$ cat config.mk
export PLATFORM = asap7
export DESIGN_NAME = run_length_detector
export DESIGN_NICKNAME = d
export VERILOG_FILES = /design/src/rtl/run_length_detector.sv
export SDC_FILE = /design/constraint.sdc
export NUM_CORES = 1
export LEC_CHECK = 0
export BUFFER_PORTS_ARGS = -buffer_cell BUFx3_ASAP7_75t_R
export CAP_MARGIN = 25
export CORE_ASPECT_RATIO = 0.7
export CORE_UTILIZATION = 55
export CORNER = WC
export CTS_CLUSTER_SIZE = 20
export DETAILED_ROUTE_END_ITERATION = 16
export PLACE_DENSITY = 0.82
export RECOVER_POWER = 100
export SYNTH_ARGS = -nofsm -noshare
export SYNTH_HDL_FRONTEND = slang
export SYNTH_SLANG_ARGS = --single-unit
$ cat constraint.sdc
# times in ps, capacitances in fF
create_clock -name clk -period 490 [get_ports clk]
set_input_delay 147 -clock clk [delete_from_list [all_inputs] [get_ports clk]]
set_output_delay 147 -clock clk [all_outputs]
set_load 0.5 [all_outputs]
$ cat src/rtl/run_length_detector.sv
// Serial run detector: flags RUN_LEN consecutive matching samples, with selectable
// polarity, level/pulse output, saturating live run length and a wrapping event count.
module run_length_detector #(
   parameter int RUN_LEN = 3,
   parameter int CNT_W   = 8,
   parameter int DET_W   = 16
) (
   input  logic             clk,
   input  logic             rst_b,
   input  logic             en,
   input  logic             stream,
   input  logic             polarity,
   input  logic             pulse_mode,
   input  logic             clear,
   output logic             bingo,
   output logic [CNT_W-1:0] run_len,
   output logic [DET_W-1:0] det_count
);

   typedef enum logic [1:0] {S_IDLE, S_RUN, S_HIT} state_t;

   localparam logic [CNT_W-1:0] CNT_MAX = {CNT_W{1'b1}};
   localparam logic [CNT_W-1:0] CNT_ONE = CNT_W'(1);
   localparam logic [CNT_W-1:0] RUN_M1  = CNT_W'(RUN_LEN - 1);
   localparam logic [CNT_W-1:0] RUN_TGT = CNT_W'(RUN_LEN);
   localparam logic [DET_W-1:0] DET_ONE = DET_W'(1);

   function automatic logic [CNT_W-1:0] sat_inc(input logic [CNT_W-1:0] v);
      return (v == CNT_MAX) ? v : v + CNT_ONE;
   endfunction

   function automatic state_t state_of(input logic [CNT_W-1:0] c);
      if (c == '0)
         return S_IDLE;
      else if (c < RUN_TGT)
         return S_RUN;
      else
         return S_HIT;
   endfunction

   logic             match;
   logic             hit_nxt;
   logic [CNT_W-1:0] cnt;
   logic [CNT_W-1:0] cnt_nxt;
   logic             hit;
   state_t           state;

   assign match   = en & (stream ^ polarity);
   assign cnt_nxt = match ? sat_inc(cnt) : '0;
   // Saturation keeps cnt from revisiting RUN_LEN-1 inside one run, so a run hits once.
   assign hit_nxt = match & (cnt == RUN_M1);

   always_ff @(posedge clk or negedge rst_b) begin
      if (!rst_b) begin
         cnt       <= '0;
         hit       <= 1'b0;
         det_count <= '0;
         state     <= S_IDLE;
      end else if (clear) begin
         cnt       <= '0;
         hit       <= 1'b0;
         det_count <= '0;
         state     <= S_IDLE;
      end else if (en) begin
         cnt   <= cnt_nxt;
         hit   <= hit_nxt;
         state <= state_of(cnt_nxt);
         if (hit_nxt)
            det_count <= det_count + DET_ONE;
      end else begin
         hit <= 1'b0;
      end
   end

   assign run_len = cnt;
   assign bingo   = pulse_mode ? hit : (state == S_HIT);

endmodule
## Yosys cells after proc, flatten, opt, wreduce, memory -nomap -nowiden

Cells that the tools add are included.

- Input port bits: 7
- Word-level logic and storage cells: 31
- Memories kept: 0
- Register bits: 27
- Latch bits: 0
- ROM bits: 0
- Bits in writable memories: 0

- Div/mod/pow operators: 0
- Multiplexer cells: 14
- Magnitude comparators: 1
- $mul: 0
- Bitwise operators: 3
- $add $sub $neg: 2
- Reduce and logical (&&, ||, !) cells: 4
- Shift operators: 0
- Equality and inequality tests: 3

Operators with widths:

| cell | count |
|---|---|
| $mux W16 | 3 |
| $mux W8 | 4 |
| $add A16 B1 Y16 const B | 1 |
| $add A8 B1 Y8 const B | 1 |
| $eq A8 B2 Y1 const B | 1 |
| $eq A8 B8 Y1 const B | 1 |
| $logic_not A8 Y1 | 1 |
| $lt A8 B2 Y1 const B | 1 |
| $mux W2 | 4 |
| $reduce_bool A2 Y1 | 2 |
| $mux W1 | 3 |
| $and A1 B1 Y1 | 2 |
| $eq A2 B2 Y1 const B | 1 |
| $reduce_and A2 Y1 | 1 |
| $xor A1 B1 Y1 | 1 |

## Longest topological paths before layout

Gate-level depths: netlist (run 1).

- Depth in word-level cells: 8
- Depth in mapped cells: 8
- Gate-level depth less buffers: 5

## Least setup slack after synthesis (run 1)

No wires, ideal clock.

- Path type: flip-flop to flip-flop
- Start point: register det_count[3]
- End point: register det_count[15]
- Arrival: 432.7 ps
- Library setup time: 35.7 ps
- Cell stages (with the launch flop): 6
- Setup slack: 21.6 ps
- Path through: DFFASRHQNx1 OR4x1 OR5x1 OR5x1 OR4x1 NAND2x2

- Cells in the longest elaborated chain, start to end: 4

RTL lines:

| element | RTL line | text |
|---|---|---|
| from (decl) | 17 | `output logic [DET_W-1:0] det_count` |
| from (signal assigned) | 69 | `det_count <= det_count + DET_ONE;` |
| $add A16 B1 Y16 | 69 |  |
| $mux W16 | 68 | `if (hit_nxt)` |
| $mux W16 | 64 | `end else if (en) begin` |
| $mux W16 | 59 | `end else if (clear) begin` |

No other way between the ends. The select of a mux whose other input is x is not followed.
A chain may end at the register's enable or synchronous reset.

## Final worst setup path (run 1)

- Start point: register det_count[12]
- End point: register det_count[15]

The elaborated chain is that of the path after synthesis.

==> impl_results.md, run 1 <==
* Status: finished clean
* Synthesis Warnings at 1
* Die Wd at 10.18 um
* Crit path DAT at roughly 520 ps
* Drt pass-1 iters at 3
* Count of max-cap constraint violations at 0
* Row Count at 20
* RSZ-0062 raised after global routing: false
* Worst Path Max Fanout at 4
* Peak supply drop at roughly 1100 uV
* Layout area overhead at 19.98%
* Core box area at approximately 44 sq um
* Vias in the first global route at 1740
* Setup TNS at 0 ps
* Overflow after GRT at 0
* Final Hold Vio Count at 0
* Avg Cell Area, Syn at 0.1342 sq um
* Worst path required time at 542 ps
* Final setup vio count at 0
* Sw Share at 33.04%
* Final period util at 95.77%
* First-pass GRT wire length at 766 um
* Max H-tree Level at 1
* Worst Hold Class: in2async
* Peak Freq at 2.131 GHz
* Drt wl/cell at 1.564 um
* DR vias at 1925
* Total CTS buffers at 3
* Clk root buf: BUFx2
* Clk Latency, worst-skew pair at 76 ps
* N_diodes at 0
* Placer Congestion at about 0.52
* Die Area at 78.65 sq um
* Top-area cell type share of the netlist area at around 40%
* Largest cells by area after synthesis: DFFASRHQNx1 (40%), XNOR2x2 (6.2%), INVx1 (4.6%)
* Clk pwr share at 40.7%
* Sequential share of power at 44.5%
* Setup Buffers After CTS at 0
* DRC viols at 0
* Clock Path Buffers at 2
* Cts hold-fix bufs at 0
* Mapped Area at 25.76 sq um
* Max Slew Vio Count at 0
* Starting Density at 58.51%
* Final ANT Viol Nets at 0
* Leak pwr at 366.4 nW
* TritonCTS clock tree: done
* Via density at 6.503
* Least-Margin Pin Slew at 173.8 ps
* Final design utilization at 70.20%
* CP Capture Type: register
* Library cells used by synthesis at 31
* Die height at 7.726 um
* Dominant cell type by area after synthesis: DFFASRHQNx1
* DR WL M4 at between 60 and 70 um
* Yosys reg bits at 27
* Critical Path Start Type: register
* Total Routing Usage GR at around 7.6%
* Fraction of layout instances using a drive strength above 1 at 36.33%
* Initial DRC Count at 39
* Kind of critical path: reg2reg
* Multi-input combinational cell area at 12.99 sq um
* Syn Inst Count at 192
* Net switching power at 0.02148 mW
* Internal at 0.04317 mW
* Clk_skew at between 9 and 10 ps
* I/O pin count at 32
* Clock slew at reported path FFs at 69 ps
* Nets at 264
* Asr flop ratio synth at between 90% and 100%
* Main flop type after synthesis: DFFASRHQNx1
* Routed M3 length at 199 um
* Largest net degree at the start of global routing at 28
* Power Dens Cells at between 2000 and 2500 mW/mm^2
* HPWL after DPL at 358.8 um
* Final WL at 463 um
* M2 wire length at 185 um
* Clock Sinks at 27
* I/O Buffers at 31
* PostCTS Resize Cnt at 0
* Post-layout min period at 469.3 ps
* FILL cells at 263
* Sequential share of the synthesized area at 39.73%
* Slew headroom at 45.69%
* Comb power frac at 14.8%
* Register area at 10.24 sq um
## placed cells by master (no fill, tap or decap), drive strengths merged, types with 5 or more instances in the layout
master / n
BUF: 52
AND3: 8
TIEHI: 27
OR3: 8
OR5: 7
NOR2: 11
AO21: 10
DFFASRHQN: 27
OAI21: 7
INV: 30
OA21: 10
NAND2: 5
OR2: 6
OR4: 11
XNOR2: 10
AND2: 8
## metrics by stage
stage | worst slack [ps] | cell area, sq um | power [mW] | std cells | hold WS (ps)
6_report | 20.72 | 30.91 | 0.06502 | 296 | 87.77
5_1_grt | 7.810 | 30.91 | 0.06738 | 296 | 90.71
3_5_place_dp | 13.43 | 30.73 | 0.03965 | 290 | 104.3
4_1_cts | 5.071 | 31.16 | 0.06528 | 294 | 70.44
2_1_floorplan | 21.60 | 26.90 | 0.03681 | 218 | 98.35
3_3_place_gp | 17.18 | 30.73 | 0.03961 | 290 | 102.3
## power by group through the flow
stage,logic [mW],registers (mW),clock network [mW]
2_1_floorplan,0.00720,0.0296,0
3_3_place_gp,0.00965,0.0300,0
3_5_place_dp,0.00968,0.0300,0
4_1_cts,0.00971,0.0290,0.0266
5_1_grt,0.0102,0.0290,0.0281
6_report,0.00962,0.0290,0.0264
## layer usage
metal / share of wire (%) / global-route usage [%]
M2: 40 / 19.21
M3: 43 / 13.46
M4: 13 / 3.233
M5: 3.5 / 1.616
M6: 0 / 0
M7: 0 / 0
## cell type report
type,instances,area share [%]
clock buffer,4,1.368
tap,40,3.774
multi-input combinational,120,42.03
inverter,30,4.245
timing repair buffer,48,11.65
tie,27,3.821
sequential,27,33.11
## registers in the layout, indices dropped and copies added (netlist names)
register and count:
hit 1, run_len 8, state 2, det_count 16
## path summary, 6_finish.rpt
| path | startpoint | end | slack [ps] | cells after the start |
|---|---|---|---|---|
| max | det_count[12] | det_count[15] | 21 | 5 |
| min in group clk | en | state[1] | 92 | 2 |
| min | rst_b | det_count[0] | 88 | 1 |
| max in group asynchronous | rst_b | state[1] | 358 | 1 |
| min reg2reg | state[1] | state[1] | 101 | 2 |
| max reg2reg | det_count[12] | det_count[15] | 21 | 5 |
## logic make-up after synthesis
group | after synthesis | synth area share [%]
AND/OR/NAND/NOR | 71 | 27.28
buffers and inverters | 44 | 9.677
AO/OA/AOI/OAI | 38 | 16.30
flip-flops | 27 | 39.73
XOR/XNOR | 11 | 6.848
other | 1 | 0.1698
## synth_stat cells (2+ instances only)
master       number
INVx1            27
NOR3x1            4
OR3x1             8
INVx2             3
NOR2x1           11
OA211x2           4
OAI21x1           7
AOI21x1           3
AOI211x1          2
XNOR2x2          10
BUFx3             5
AND4x1            2
AND3x1            8
NAND2x1           4
OR4x1            10
BUFx2             8
DFFASRHQNx1      27
AND2x2            8
OR2x2             5
AO21x1           10
OA21x2           10
OR5x1             7
## worst max-delay path, stage by stage, from the launching register on
cell,delay (ps)
DFFASRHQNx1,114
OR4x1,75
OR5x1,77
OR5x1,85
OR4x1,75
NAND2x2,18
No activity file was read; power rests on OpenSTA's default activity.
==> run 2, diff against run 1 <==
--- a/config.mk
+++ b/config.mk
@@ -5,14 +5,16 @@
 export SDC_FILE = /design/constraint.sdc
 export NUM_CORES = 1
 export LEC_CHECK = 0
+export ABC_AREA = 1
 export BUFFER_PORTS_ARGS = -buffer_cell BUFx3_ASAP7_75t_R
 export CAP_MARGIN = 25
 export CORE_ASPECT_RATIO = 0.7
+export CORE_MARGIN = 1
 export CORE_UTILIZATION = 55
 export CORNER = WC
 export CTS_CLUSTER_SIZE = 20
 export DETAILED_ROUTE_END_ITERATION = 16
-export PLACE_DENSITY = 0.82
+export PLACE_DENSITY = 0.81
 export RECOVER_POWER = 100
 export SYNTH_ARGS = -nofsm -noshare
 export SYNTH_HDL_FRONTEND = slang
==> impl_results.md, run 2 <==
* Status: finished clean
* Main flop type after synthesis: DFFASRHQNx1
* Peak supply drop at 1013 uV
* Hold path startpoint: det_count[14]
* Commonest cells after routing, fill and taps aside: INVx1 (41), BUFx2 (27), DFFASRHQNx1 (27), TIEHIx1 (27), NAND2x1 (25)
* Synthesis Warnings at 1
* I/O Buffers at 31
* Setup TNS at 0 ps
* Row Count at 21
* Drt wl/cell at 1.535 um
* Avg Cell Area, Syn at 0.1335 sq um
* RR Endpoint: state[0]
* PostCTS Resize Cnt at 0
* Design area at 31.87 sq um
* Least-Margin Pin Slew at roughly 180 ps
* Top-area cell type share of the netlist area at 35.98%
* Setup Buffers After CTS at 0
* Initial DRC Count at 31
* Layout area overhead at 12.04%
* Overflow after GRT at 0
* Clk root buf: BUFx2
* Die Wd at 10.60 um
* Clock Path Buffers at 2
* Placer Congestion at 0.5465
* Starting Density at 58.80%
* Critical Path Start Type: register
* Placed cell area at 32.34 sq um
* Sequential share of the synthesized area at 35.98%
* Via density at 6.139
* Final Hold Vio Count at 0
* Final ANT Viol Nets at 0
* Max Slew Vio Count at 0
* RSZ-0062 raised after global routing: false
* Peak Freq at 2.216 GHz
* Library cells used by synthesis at 31
* Max reg flops at 16
* Worst r2r src: run_len[0]
* Mapped Area at 28.45 sq um
* Total Routing Usage GR at 7.026%
* Routed M3 length at 197 um
* Max H-tree Level at 1
* Slowest stage delay, CP at 130 ps
* M2 wire length at ~200 um
* I/O pin count at 32
* Syn Inst Count at ~210
* Power Dens Cells at 1855 mW/mm^2
* Final period util at 92.08%
* Total CTS buffers at 3
* R2r worst-path depth at 9
* Final WL at 465 um
* Worst Hold Class: reg2reg
* DR WL M4 at 49 um
* Die height at approximately 8 um
* Post-layout min period at 451.2 ps
* DR vias at around 1900
* TritonCTS clock tree: done
* Clk_skew at 7.784 ps
* Worst Path Max Fanout at 5
* Asr flop ratio synth at 100.0%
* Count of max-cap constraint violations at 0
* CP Capture Type: register
* Top-count cell post-synth: INVx1
* Slew headroom at 43.62%
* Worst Hold Path EP: det_count[14]
* Die Area at 84.94 sq um
* Leak pwr at 356.1 nW
* HPWL after DPL at 383.2 um
* First-pass GRT wire length at 772 um
* N_diodes at 0
* Hold Path Depth at 1
* Yosys reg bits at 27
* Largest Register: det_count
* Fraction of layout instances using a drive strength above 1 at 29.12%
* DRC viols at 0
* Largest net degree at the start of global routing at 28
* Clock Sinks at 27
* Clk Latency, worst-skew pair at 76 ps
* Dominant cell type by area after synthesis: DFFASRHQNx1
* Nets at 269
* Worst path required time at 546 ps
* Cts hold-fix bufs at 0
* Vias in the first global route at 1639
* Highest-delay cell along the critical path: DFFASRHQNx1
* Core box area at 48.38 sq um
* Kind of critical path: reg2reg
* Drt pass-1 iters at 2
* Final setup vio count at 0
* Post-synth top cells: INVx1 (35), DFFASRHQNx1 (27), NAND2x1 (23)
* Clock slew at reported path FFs at 67 ps
* Commonest non-fill, non-tap cell in the layout: INVx1
* Largest cells by area after synthesis: DFFASRHQNx1 (36%), NAND2x1 (7.1%), NOR2x1 (5.5%)
* Final design utilization at 65.88%
* Crit-path cells: NOR2x1 -> AND2x4 -> NAND3x1 -> INVx1 -> OAI21x1 -> NAND2x1 -> INVx2 -> NAND2x1 -> OAI21x1
* Crit path DAT at 507 ps
* Worst R2R Setup Slack at 39 ps
[run 2: cell types whose count changed after synthesis, sizes merged, moves of 5 or more]
cell,before,now
OR5,7,0
INV,30,45
NOR2,11,24
OR4,11,1
OAI21,7,12
OR3,8,3
XNOR2,10,0
OR2,6,0
AO32,1,11
NAND3,0,6
NAND2,5,29
AND3,8,2
[run 2: worst max-delay path by stage]
stage	from	to	slack, ps	cells after the start
finish	run_len[0]	state[0]	39	9
global route	run_len[1]	state[0]	18	9
CTS	run_len[0]	run_len[0]	40	2
detailed placement	polarity	det_count[15]	27	9
global placement	polarity	det_count[15]	31	9
floorplan	polarity	det_count[15]	64	8
[run 2: logic make-up (layout without fill, tap and decap cells)]
group | after synthesis | in the layout | synth area share (%)
buffers and inverters | 60 | 82 | 12.20
AO/OA/AOI/OAI | 46 | 46 | 18.55
flip-flops | 27 | 27 | 35.98
XOR/XNOR | 5 | 5 | 2.819
other | 1 | 27 | 0.1538
AND/OR/NAND/NOR | 74 | 74 | 30.29
[run 2: layer usage]
metal | vias to the layer above | share of wire (%) | GRT usage, %
M5 | 0 | 2.6 | 1.520
M1 | 731 | - | -
M6 | 0 | 0 | 0
M2 | 1000 | 44 | 19.32
M4 | 22 | 11 | 2.822
M3 | 107 | 42 | 11.27
M7 | - | 0 | 0
[run 2: report_power, final]
part           internal, mW  total [mW]  switching (mW)
registers            0.0283      0.0288        0.000450
logic               0.00255     0.00930         0.00645
clock network       0.00650      0.0210          0.0145
[run 2: final cells by class]
type,instances,area (sq um)
Tap cell,42,1.225
Multi-Input combinational cell,125,14.33
Tie cell,27,1.181
Timing Repair Buffer,33,2.552
Sequential cell,27,10.24
Inverter,45,2.056
Clock buffer,4,0.2916
Fill cell,307,16.50
[run 2: stage by stage]
stage                     power [mW]  std cells  setup WS, ps  hold slack, ps
after floorplan              0.03684        239         63.82           80.56
after global placement       0.03929        299         30.94           85.43
after detailed placement     0.03936        299         27.07           85.72
after CTS                    0.05974        303         40.04           71.29
after global routing         0.06113        303         18.32           81.64
final                        0.05911        303         38.80           81.53
[run 2: critical path, delay by kind of cell, from the launching register on]
kind,cells,cell delay (ps)
simple gates,5,197
flops,1,130
compound gates,2,51
buf+inv,2,51
==> run 3, diff against run 2 <==
--- a/config.mk
+++ b/config.mk
@@ -10,11 +10,11 @@
 export CAP_MARGIN = 25
 export CORE_ASPECT_RATIO = 0.7
 export CORE_MARGIN = 1
-export CORE_UTILIZATION = 55
+export CORE_UTILIZATION = 35
 export CORNER = WC
 export CTS_CLUSTER_SIZE = 20
 export DETAILED_ROUTE_END_ITERATION = 16
-export PLACE_DENSITY = 0.81
+export PLACE_DENSITY = 0.58
 export RECOVER_POWER = 100
 export SYNTH_ARGS = -nofsm -noshare
 export SYNTH_HDL_FRONTEND = slang
==> constraint.sdc (replaced) <==
# times in ps, capacitances in fF
create_clock -name clk -period 490 [get_ports clk]
set_input_delay 0 -clock clk [delete_from_list [all_inputs] [get_ports clk]]
set_output_delay 0 -clock clk [all_outputs]
set_load 0.5 [all_outputs]
==> impl_results.md, run 3 (same netlist as run 2, synthesis figures left out) <==
* Routed M3 length at 214 um
* Drt wl/cell at 1.578 um
* Leak pwr at between 300 and 400 nW
* Design area at 33.10 sq um
* Layout area overhead at 16.35%
* Die height at 9.542 um
* Clk_skew at between 6 and 7 ps
* Kind of critical path: reg2reg
* Status: finished clean
* Vias in the first global route at 1734
* Hold path startpoint: en
* Worst path required time at 541 ps
* Final period util at roughly nine tenths
* Max H-tree Level at 1
* Core box area at 78.34 sq um
* Commonest cells after routing, fill and taps aside: INVx1 (41), BUFx2 (33), DFFASRHQNx1 (27), TIEHIx1 (27), NAND2x1 (25)
* Overflow after GRT at 0
* DR WL M4 at between 40 and 50 um
* Fin Hold WS at 5.197 ps
* Power, Total at 0.06961 mW
* Die Area at 121.9 sq um
* I/O Buffers at 31
* Max Slew Vio Count at 0
* DR vias at 1899
* Post-Layout Cell Count at around 330
* Row Count at 27
* Initial DRC Count at 42
* Placed cell area at roughly 33 sq um
* RR Endpoint: det_count[15]
* RSZ-0062 raised after global routing: false
* Worst Hold Path EP: state[0]
* Fraction of layout instances using a drive strength above 1 at between 30% and 40%
* Largest Register: det_count
* Starting Density at 36.31%
* Clock Path Buffers at 2
* DP Cell Count at 310
* Post-layout min period at 450.7 ps
* Die Wd at 12.78 um
* Setup Buffers After CTS at 0
* Final setup vio count at 0
* Clock Sinks at 27
* DRC viols at 0
* Drt pass-1 iters at 3
* I/O pin count at 32
* Clk root buf: BUFx4
* Critical Path Start Type: register
* Final design utilization at 42.25%
* Clock slew at reported path FFs at 44 ps
* Commonest non-fill, non-tap cell in the layout: INVx1
* FILL cells at between 400 and 500
* Setup TNS at 0 ps
* Power Dens Cells at 2103 mW/mm^2
* R2r worst-path depth at 8
* Worst Hold Class: in2reg
* Post-place setup slack at 63.29 ps
* M2 wire length at 239 um
* Nets at around 280
* Final ANT Viol Nets at 0
* Placer Congestion at 0.5247
* Total CTS buffers at 3
* Largest net degree at the start of global routing at 28
* TritonCTS clock tree: done
* Final WL at roughly 510 um
* Least-Margin Pin Slew at 188.6 ps
* Slew headroom at approximately two fifths
* CP Capture Type: register
* Final setup margin at 39.34 ps
* HPWL after DPL at 396.1 um
* Max reg flops at 16
* Count of max-cap constraint violations at 0
* First-pass GRT wire length at around 840 um
* Hold Path Depth at 5
* Worst r2r src: run_len[3]
* Worst R2R Setup Slack at 39 ps
* N_diodes at 0
* Crit path DAT at 501 ps
* Via density at 5.843
* Total Routing Usage GR at between 5 and 6%
* Peak Freq at 2.219 GHz
* Final Hold Vio Count at 0
* Worst Path Max Fanout at 7
* Clk Latency, worst-skew pair at 79 ps
* Peak supply drop at 1399 uV
## run 3: repair_timing
item | 4_1_cts | 5_1_grt
resized for setup | 0 | 0
setup endpoints to repair | 0 | 0
hold buffers | 11 | 0
endpoints found under the hold margin | 47 | 0
## run 3: metal layers
metal  GRT usage [%]  up-vias  part of all wire [%]
M4             2.023       17                   8.6
M3             9.013       99                    42
M1                 -      753                     -
M2             13.91     1030                    47
M5             1.369        0                   2.7
M7                 0        -                     0
M6                 0        0                     0
## run 3: final cells by class
class | instances | area [sq um] | area share, %
Inverter | 45 | 2.056 | 6.211
Clock buffer | 4 | 0.5103 | 1.542
Tie cell | 27 | 1.181 | 3.568
Tap cell | 54 | 1.575 | 4.758
Timing Repair Buffer | 43 | 3.281 | 9.912
Sequential cell | 27 | 10.24 | 30.93
Multi-Input combinational cell | 125 | 14.26 | 43.08
## run 3: power by group
| part | internal [mW] | switching (mW) | total, mW |
|---|---|---|---|
| combinational | 0.00312 | 0.00671 | 0.0101 |
| sequential | 0.0283 | 0.000397 | 0.0288 |
| clock | 0.0154 | 0.0153 | 0.0307 |
| total | 0.0468 | 0.0224 | 0.0696 |
## run 3: worst max path at each step
stage                 startpoint       endpoint  slack [ps]  cells past startpoint
floorplan             run_len[1]       state[0]          92                      8
global placement    det_count[0]  det_count[14]          66                      8
detailed placement  det_count[0]  det_count[14]          63                      8
CTS                 det_count[0]  det_count[13]          62                      8
global route          run_len[3]  det_count[15]          27                      8
finish                run_len[3]  det_count[15]          39                      8
## run 3: worst max-delay path, stage by stage (launching register included)
cell and delay [ps]:
DFFASRHQNx1 129, NAND2x1 44, NOR2x2 25, NAND2x1 35, NOR2x2 47, NAND3x1 50
NOR3x2 38, AND2x4 36, NOR2x2 14
